<file path="config.mk">
export PLATFORM = asap7
export DESIGN_NAME = debounce_multi_flat
export DESIGN_NICKNAME = d
export VERILOG_FILES = /design/src/rtl/debounce_multi_if.sv /design/src/rtl/debounce_multi.sv /design/src/flat_wrapper.sv
export SDC_FILE = /design/constraint.sdc
export NUM_CORES = 1
export LEC_CHECK = 0
export BUFFER_PORTS_ARGS = -buffer_cell BUFx2_ASAP7_75t_R
export CORE_AREA = 1 1 10.2 5.9
export CORNER = WC
export CTS_CLUSTER_DIAMETER = 8
export DETAILED_ROUTE_END_ITERATION = 16
export DIE_AREA = 0 0 11.2 6.9
export PLACE_DENSITY_LB_ADDON = 0.3
export SETUP_SLACK_MARGIN = 10.0
export SLEW_MARGIN = 20
export SYNTH_ARGS = -nofsm -noshare
export SYNTH_HDL_FRONTEND = slang
export SYNTH_SLANG_ARGS = --single-unit
</file>
<file path="constraint.sdc">
# times in ps, capacitances in fF
create_clock -name clk -period 370 [get_ports clk]
set_input_delay 0 -clock clk [delete_from_list [all_inputs] [get_ports clk]]
set_output_delay 0 -clock clk [all_outputs]
set_load 5 [all_outputs]
</file>
<file path="src/rtl/debounce_multi_if.sv">
// rtl/debounce_multi_if.sv - pin-side bundle for the multi-channel debouncer
//
// Purpose: groups the raw inputs and the debounced outputs of debounce_multi.
// Signals (CHANNELS bits each, bit i = channel i):
//   inp  : raw asynchronous inputs            (master drives)
//   out  : debounced level                    (slave drives)
//   rise : one-cycle strobe, out went 0->1    (slave drives)
//   fall : one-cycle strobe, out went 1->0    (slave drives)
//   long : one-cycle long-press strobe        (slave drives)
interface debounce_multi_if #(
   parameter int CHANNELS = 4
);
   logic [CHANNELS-1:0] inp;
   logic [CHANNELS-1:0] out;
   logic [CHANNELS-1:0] rise;
   logic [CHANNELS-1:0] fall;
   logic [CHANNELS-1:0] long;

   modport master (
      output inp,
      input  out,
      input  rise,
      input  fall,
      input  long
   );

   modport slave (
      input  inp,
      output out,
      output rise,
      output fall,
      output long
   );
endinterface

</file>
<file path="src/rtl/debounce_multi.sv">
// rtl/debounce_multi.sv - parametrised multi-channel input debouncer with edge strobes
//
// Purpose: per channel, synchronises a noisy asynchronous input, accepts a new
// level only after it has been stable for BOUNCING_TIME cycles, and emits
// registered one-cycle rise/fall strobes in the cycle the new level appears.
// Optional long-press strobe enabled by defining DEBOUNCE_LONGPRESS_EN.
// Ports:
//   clk  : system clock, rising edge
//   rst  : asynchronous active-low reset
//   bus  : debounce_multi_if.slave (inp in; out/rise/fall/long out)
module debounce_multi #(
   parameter int CHANNELS      = 4,
   parameter int BOUNCING_TIME = 10,
   parameter int SYNC_STAGES   = 2,
   parameter int LONG_TIME     = 1000
) (
   input  logic             clk,
   input  logic             rst,
   debounce_multi_if.slave  bus
);

   if (CHANNELS < 1 || BOUNCING_TIME < 1 || SYNC_STAGES < 2 || LONG_TIME < 1) begin : g_bad_param
      $error("debounce_multi: parameter out of range");
   end

   localparam int              CW       = $clog2(BOUNCING_TIME + 1);
   localparam logic [CW-1:0]   CNT_LAST = CW'(BOUNCING_TIME - 1);

   logic [SYNC_STAGES-1:0][CHANNELS-1:0] sync_q, sync_d;
   logic [CHANNELS-1:0][CW-1:0]          cnt_q, cnt_d;
   logic [CHANNELS-1:0]                  out_q, out_d;
   logic [CHANNELS-1:0]                  rise_q, rise_d;
   logic [CHANNELS-1:0]                  fall_q, fall_d;
   logic [CHANNELS-1:0]                  s;

   // Plain flop chain: stage 0 samples the pin, nothing between stages.
   always_comb begin
      sync_d    = sync_q;
      sync_d[0] = bus.inp;
      for (int k = 1; k < SYNC_STAGES; k++) begin
         sync_d[k] = sync_q[k-1];
      end
   end

   assign s = sync_q[SYNC_STAGES-1];

   // The count runs only while the synchronised level disagrees with out;
   // any agreeing cycle restarts it, so only an unbroken window flips out.
   always_comb begin
      cnt_d  = cnt_q;
      out_d  = out_q;
      rise_d = '0;
      fall_d = '0;
      for (int i = 0; i < CHANNELS; i++) begin
         if (s[i] == out_q[i]) begin
            cnt_d[i] = '0;
         end else if (cnt_q[i] == CNT_LAST) begin
            cnt_d[i]  = '0;
            out_d[i]  = s[i];
            rise_d[i] = s[i];
            fall_d[i] = ~s[i];
         end else begin
            cnt_d[i] = cnt_q[i] + CW'(1);
         end
      end
   end

   always_ff @(posedge clk or negedge rst) begin
      if (!rst) begin
         sync_q <= '0;
         cnt_q  <= '0;
         out_q  <= '0;
         rise_q <= '0;
         fall_q <= '0;
      end else begin
         sync_q <= sync_d;
         cnt_q  <= cnt_d;
         out_q  <= out_d;
         rise_q <= rise_d;
         fall_q <= fall_d;
      end
   end

   assign bus.out  = out_q;
   assign bus.rise = rise_q;
   assign bus.fall = fall_q;

`ifdef DEBOUNCE_LONGPRESS_EN
   localparam int            HW       = $clog2(LONG_TIME + 1);
   localparam logic [HW-1:0] HOLD_MAX = HW'(LONG_TIME);
   localparam logic [HW-1:0] HOLD_PRE = HW'(LONG_TIME - 1);

   logic [CHANNELS-1:0][HW-1:0] hold_q, hold_d;
   logic [CHANNELS-1:0]         long_q, long_d;

   // Hold counter saturates, so the strobe fires once per press; a low
   // out clears it and re-arms the next press.
   always_comb begin
      hold_d = '0;
      long_d = '0;
      for (int i = 0; i < CHANNELS; i++) begin
         if (out_q[i]) begin
            if (hold_q[i] != HOLD_MAX) begin
               hold_d[i] = hold_q[i] + HW'(1);
            end else begin
               hold_d[i] = hold_q[i];
            end
            long_d[i] = (hold_q[i] == HOLD_PRE);
         end
      end
   end

   always_ff @(posedge clk or negedge rst) begin
      if (!rst) begin
         hold_q <= '0;
         long_q <= '0;
      end else begin
         hold_q <= hold_d;
         long_q <= long_d;
      end
   end

   assign bus.long = long_q;
`else
   assign bus.long = '0;
`endif

endmodule

</file>
<file path="src/flat_wrapper.sv">
// flat-port wrapper written by rule: the top's interface ports become plain ports
module debounce_multi_flat 
#(
   parameter int CHANNELS      = 4,
   parameter int BOUNCING_TIME = 10,
   parameter int SYNC_STAGES   = 2,
   parameter int LONG_TIME     = 1000
)
  (clk, rst, bus_inp, bus_out, bus_rise, bus_fall, bus_long);
  debounce_multi_if #(.CHANNELS(CHANNELS)) bus_i ();
  input  logic clk;
  input  logic rst;
  input wire logic [$bits(bus_i.inp)-1:0] bus_inp;
  output wire logic [$bits(bus_i.out)-1:0] bus_out;
  output wire logic [$bits(bus_i.rise)-1:0] bus_rise;
  output wire logic [$bits(bus_i.fall)-1:0] bus_fall;
  output wire logic [$bits(bus_i.long)-1:0] bus_long;
  assign bus_i.inp = bus_inp;
  assign bus_out = bus_i.out;
  assign bus_rise = bus_i.rise;
  assign bus_fall = bus_i.fall;
  assign bus_long = bus_i.long;
  debounce_multi #(.CHANNELS(CHANNELS), .BOUNCING_TIME(BOUNCING_TIME), .SYNC_STAGES(SYNC_STAGES), .LONG_TIME(LONG_TIME)) u_core (.clk(clk), .rst(rst), .bus(bus_i));
endmodule
</file>
==> results.py, run 1 <==
metrics = {
    "detailed_routing": {
        "drtAntennaViolNets": 0,
        "avgRoutedWirePerCell_um": 1.32,
        "drt-initial-drc-count": 52,
        "wl_um": 349,
        "remaining_drc_errors": 0,
        "routed_via_density": 5.76,
        "first_pass_iters": 4,
        "vias": 1526,
    },
    "die": {
        "initial_core_util": 0.556,
        "ios": 22,
        "die_h_um": 6.90,
        "coreArea_um2": 41.9,
        "die-area_um2": 77.3,
        "die_w_um": 11.2,
        "placementRows": 17,
    },
    "synthesis": {
        "yosysWarnings": 1,
        "synth_area_leader_cell": "DFFASRHQNx1",
        "async_flop_share": 1.00,
        "ys.flop_type": "DFFASRHQNx1",
        "syn_inst": 154,
        "yosys.area.top_type_share": 0.586,
        "synth_seq_area_share": 0.586,
        "ys_seq_elements": 36,
        "synth_cell_type_count": 17,
        "syn_area_um2": 23.3,
        "synth_commonest_cells": "DFFASRHQNx1 (36), INVx1 (28), AND3x1 (12), INVx2 (12)",
        "syn_area_per_cell_um2": 0.151,
        "synthTopCellsByArea": "DFFASRHQNx1 (59%), INVx1 (5.3%), AND3x1 (4.5%)",
        "yosysMostFrequentCell": "DFFASRHQNx1",
    },
    "clock_network": {
        "cts_max_path_buffers": 2,
        "cts.repair.resized": 0,
        "cts.htree.levels": 2,
        "tritoncts": "built",
        "clk_latency_ps": 78,
        "numCtsBuffers": 5,
        "cts_setup_buffers": 0,
        "cts.sinks": 36,
        "cts-root-buf": "BUFx2",
        "path_clk_slew_ps": 50,
    },
    "sta": {
        "fin_crit_sh": 0.801,
        "rsz0062_at_grt": "no",
        "finalSetupViolCount": 0,
        "finalHoldViolCount": 0,
        "period_minus_slack_ps": 296,
        "slew_headroom": 0.259,
        "setup_tns_ps": 0,
        "tightest_slew_ps": 237,
        "fin_ws_ps": 73.5,
        "max_freq_mhz": 3370,
        "fin_worst_skew_ps": 8.35,
        "slew_viol_final": 0,
    },
    "place": {
        "dpl.hpwl_um": 249,
        "port_buffers": 17,
        "preCtsSetupSlack_ps": 81.2,
        "place.gp.congestion": 0.570,
    },
    "setup_path": {
        "crit_path_start_kind": "register",
        "critical_path_arrival_ps": 348,
        "cp-end-kind": "register",
        "slowest_stage": "DFFASRHQNx1",
        "max_stage_delay_ps": 122,
        "crit_chain": "INVx2, OR3x1, OA211x2, NOR2x2",
        "path_max_fanout": 6,
        "worstPathRequired_ps": 422,
        "path_class": "reg2reg",
    },
    "worst_hold_path": {
        "hold_class": "in2async",
    },
    "cells_and_area": {
        "fin_nets": 236,
        "drive_gt1_frac": 0.394,
        "fill_cells": 210,
        "num_antenna_cells": 0,
        "area.growth.synth_to_final_pct": 24.5,
    },
    "grt": {
        "grt_pass1_vias": 1424,
        "grt_pass1_wl_um": 589,
        "grtUsageTotal": 0.0590,
        "grt_max_degree": 37,
        "grt.overflow.total": 0,
    },
    "power": {
        "leakagePower_nw": 273,
        "ir_drop_uv": 2220,
        "powerDensity_nw_per_um2": 6080,
        "total_power_uw": 176,
    },
    "job": {
        "cap_viol_max_count": 0,
    },
    "run_status": {
        "status": "finished, final reports clean",
    },
}
==> layout make-up <==
cell class              instances  area (um2)  share of cell area
clock buffers                   7       0.714              0.0246
repair buffers                 35        2.55              0.0880
clock inverters                 1      0.0729             0.00251
multi-input cells              72        7.35               0.253
well taps                      34       0.991              0.0342
tie cells                      40        1.75              0.0603
flip-flops and latches         36        13.6               0.471
inverters                      40        1.92              0.0664
==> layout by cell type, fill, tap and decap left out, types with 8 or more instances in the layout <==
master       count
DFFASRHQNx1     36
TIEHIx1         36
AND2x2           8
OA211x2          8
BUFx2           40
AND3x1          12
OR3x1            8
INVx2           12
INVx1           28
AO21x1           8
OA21x2           8
==> worst max-delay path: cells and delay by family (launching register included) <==
family                 cells  cell delay [ps]
AOI/OAI and AO/OA          1               62
DFF                        1              122
buffers and inverters      1               26
and+or+nand+nor            2               61
==> through the flow <==
step | util | hold slack, ps | cells | instance area, um2
finish | 0.692 | 5.18 | 265 | 29.0
CTS | 0.692 | 6.70 | 265 | 29.0
detailed placement | 0.642 | 6.90 | 239 | 26.9
global placement | 0.642 | 6.91 | 239 | 26.9
global route | 0.692 | 7.67 | 265 | 29.0
floorplan | - | -28.2 | 192 | 25.0
==> logic make-up after synthesis <==
family	share of synthesized area
xor+xnor	0.0275
buf+inv	0.0951
flops	0.586
compound gates	0.105
other cells	0.00375
simple gates	0.183
==> where the power goes <==
part | leakage [nW] | internal, mW | switching [mW]
registers | 73.7 | 0.0698 | 0.0101
logic | 187 | 0.0203 | 0.0210
clock network | 12.4 | 0.0259 | 0.0289
total | 273 | 0.116 | 0.0601
==> state kept, by name (all words and copies together) (netlist names) <==
name and count:
u_core.bus.fall 4, u_core.bus.out 4, u_core.bus.rise 4, u_core.cnt_q 16, u_core.s 4, u_core.sync_d 4
==> path summary, 6_finish.rpt <==
kind | startpoint | to | slack (ps) | cells after the start
min | rst | u_core.cnt_q[4] | 5 | 3
max reg2reg | u_core.cnt_q[5] | u_core.cnt_q[7] | 74 | 4
min reg2reg | u_core.sync_d[6] | u_core.s[2] | 60 | 1
min in group clk | bus_inp[0] | u_core.sync_d[4] | 19 | 5
max in group asynchronous | rst | u_core.bus.out[0] | 305 | 3
max | u_core.cnt_q[5] | u_core.cnt_q[7] | 74 | 4
==> repair_timing <==
action	4_1_cts	5_1_grt
hold endpoints to repair	40	0
setup endpoints to repair	0	0
hold buffers	18	0
==> layer usage <==
layer | routed length [um] | GRT usage
M3 | 172 | 0.116
M5 | 10 | 0.0219
M6 | 0 | 0
M7 | 0 | 0
M2 | 127 | 0.121
M4 | 37 | 0.0321
No activity file was read; power rests on OpenSTA's default activity.
==> run 2, diff against run 1 <==
- clock period: 370 -> 290 ps (I/O delays scaled with it)
==> run 2 against run 1 <==
Effect of this change: clock power increased by 48%; fmax increased by 0.57%; non-clock buffer count increased by 21; clock skew decreased by 0.091 ps; critical path type unchanged; largest cell class unchanged; total power increased by 41%; sequential power increased by 25%; count of clock-buffer cells in the layout increased by 1; the run now ends with negative setup slack unresolved; combinational power increased by 62%; via count increased by 8.2%; sequential cell count unchanged; register-to-register slack got worse by 78 ps; worst setup slack got worse by 78 ps.
==> results.py, run 2 (synthesis results as in run 1) <==
metrics = {
    "setup_path": {
        "cp-end-kind": "register",
        "worstPathRequired_ps": 340,
        "crit_buf_inv": 0,
        "path_max_fanout": 6,
        "crit_path_start_kind": "register",
        "max_stage_delay_ps": 126,
        "r2r_start": "u_core.cnt_q[13]",
        "critPathTopFamily": "flip-flops",
        "slowest_stage": "DFFASRHQNx1",
        "crit_chain": "OR4x1, OA211x2, NOR2x2",
        "worstSetupStartpoint": "u_core.cnt_q[13]",
        "path_class": "reg2reg",
        "critical_path_arrival_ps": 345,
    },
    "power": {
        "swShare": 0.319,
        "power_frac_seq": 0.403,
        "ir_drop_uv": 3000,
        "p_switching_uw": 79.3,
        "combPwrFrac": 0.270,
        "power.clock.fraction": 0.326,
        "leakagePower_nw": 318,
        "powerDensity_nw_per_um2": 8010,
        "internal_power_uw": 169,
    },
    "detailed_routing": {
        "wl_m4_um": 46,
        "remaining_drc_errors": 0,
        "drtAntennaViolNets": 0,
        "wl_m2_um": 137,
        "routed_via_density": 5.77,
        "drt-initial-drc-count": 55,
        "avgRoutedWirePerCell_um": 1.35,
        "vias": 1651,
        "wl_um": 386,
        "wl_m3_um": 194,
        "first_pass_iters": 2,
    },
    "die": {
        "die_h_um": 6.90,
        "die_w_um": 11.2,
        "initial_core_util": 0.556,
        "placementRows": 17,
        "coreArea_um2": 41.9,
        "ios": 22,
        "die-area_um2": 77.3,
    },
    "grt": {
        "grt_pass1_wl_um": 647,
        "grtUsageTotal": 0.0646,
        "grt.overflow.total": 0,
        "grt_pass1_vias": 1498,
        "grt_max_degree": 37,
        "m4_usage": 0.0358,
        "gr-usage-m2": 0.131,
        "m3_usage": 0.133,
        "grt_busiest_layer": "M3",
    },
    "cells_and_area": {
        "area.growth.synth_to_final_pct": 33.4,
        "largest_reg_flops": 16,
        "num_antenna_cells": 0,
        "final_common_cell": "BUFx2",
        "drive_gt1_frac": 0.464,
        "mostFrequentLayoutCells": "BUFx2 (51), DFFASRHQNx1 (36), TIEHIx1 (36)",
        "fin_nets": 257,
        "top_register": "u_core.cnt_q",
    },
    "clock_network": {
        "cts.sinks": 36,
        "cts.htree.levels": 2,
        "cts-root-buf": "BUFx2",
        "path_clk_slew_ps": 47,
        "tritoncts": "built",
        "cts_max_path_buffers": 2,
        "numCtsBuffers": 5,
        "clk_latency_ps": 78,
    },
    "sta": {
        "finalHoldViolCount": 0,
        "finalSetupViolCount": 4,
        "period_minus_slack_ps": 295,
        "slew_headroom": 0.745,
        "slew_viol_final": 0,
        "fin_ws_ps": -4.80,
        "max_freq_mhz": 3390,
        "tightest_slew_ps": 81.7,
        "rsz0062_at_grt": "yes",
        "fin_worst_skew_ps": 8.26,
        "fin_crit_sh": 1.02,
        "fin_hold_ws_ps": 20.8,
        "setup_tns_ps": -9.00,
    },
    "job": {
        "cap_viol_max_count": 0,
    },
    "run_status": {
        "status": "finished, violations left",
        "violations": "negative setup slack",
    },
    "worst_hold_path": {
        "hold_class": "in2reg",
        "min_from": "bus_inp[1]",
    },
    "place": {
        "dpl.hpwl_um": 264,
        "place.gp.congestion": 0.575,
        "port_buffers": 17,
    },
}
run 2: changes by cell type in the layout (fill, tap and decap cells not counted), moves of 3 or more:
cell and delta:
BUFx2 +11, BUFx3 +8, INVx2 +5, BUFx10 +3, INVx1 -5
run 2: worst paths after layout:
check,cells past startpoint,end,slack [ps]
worst max register to register,3,u_core.cnt_q[15],-5
worst max-delay path,3,u_core.cnt_q[15],-5
max in group asynchronous,8,u_core.bus.fall[2],142
min in group asynchronous,6,u_core.sync_d[5],25
worst min-delay path,5,u_core.sync_d[5],21
worst min register to register,1,u_core.s[0],61
run 2: final cells by class:
cell class | instances | area [um2]
sequential | 36 | 13.6
fill | 206 | 10.8
multi-input combinational | 72 | 7.35
timing repair buffer | 56 | 4.40
inverter | 40 | 2.00
tie | 40 | 1.75
tap | 34 | 0.991
clock buffer | 8 | 0.948
run 2: stage by stage:
stage	worst slack [ps]	utilization	instances	instance area, um2	power [mW]
5_1_grt	-13.2	0.742	286	31.1	0.257
2_1_floorplan	10.6	-	192	25.0	0.145
4_1_cts	-4.16	0.718	277	30.1	0.245
3_3_place_gp	8.13	0.653	245	27.3	0.155
3_5_place_dp	2.67	0.653	245	27.3	0.157
6_report	-4.80	0.742	286	31.1	0.249
run 2: power by group through the flow:
stage	Clock (mW)	Combinational [mW]	Sequential [mW]
final	0.0812	0.0673	0.100
after detailed placement	0	0.0537	0.103
after floorplan	0	0.0424	0.103
after CTS	0.0830	0.0624	0.0999
after global routing	0.0860	0.0701	0.101
after global placement	0	0.0522	0.103
run 2: what timing repair did:
| item | in CTS | in global routing |
|---|---|---|
| setup buffers | 6 | 4 |
| endpoints found under the hold margin | 40 | 19 |
| resized for setup | 3 | 9 |
| setup endpoints to repair | 8 | 21 |
| pin swaps | 3 | 5 |
| hold buffers | 18 | 3 |
run 2: tightest hold or removal path: stages:
cell,delay (ps)
BUFx2,23
BUFx2,26
BUFx2,26
BUFx2,26
BUFx2,26
run 2: metal layers:
metal | vias up | share of wire
M2 | 899 | 0.35
M1 | 637 | -
M4 | 14 | 0.12
M3 | 101 | 0.50
M6 | 0 | 0
M7 | - | 0
M5 | 0 | 0.021
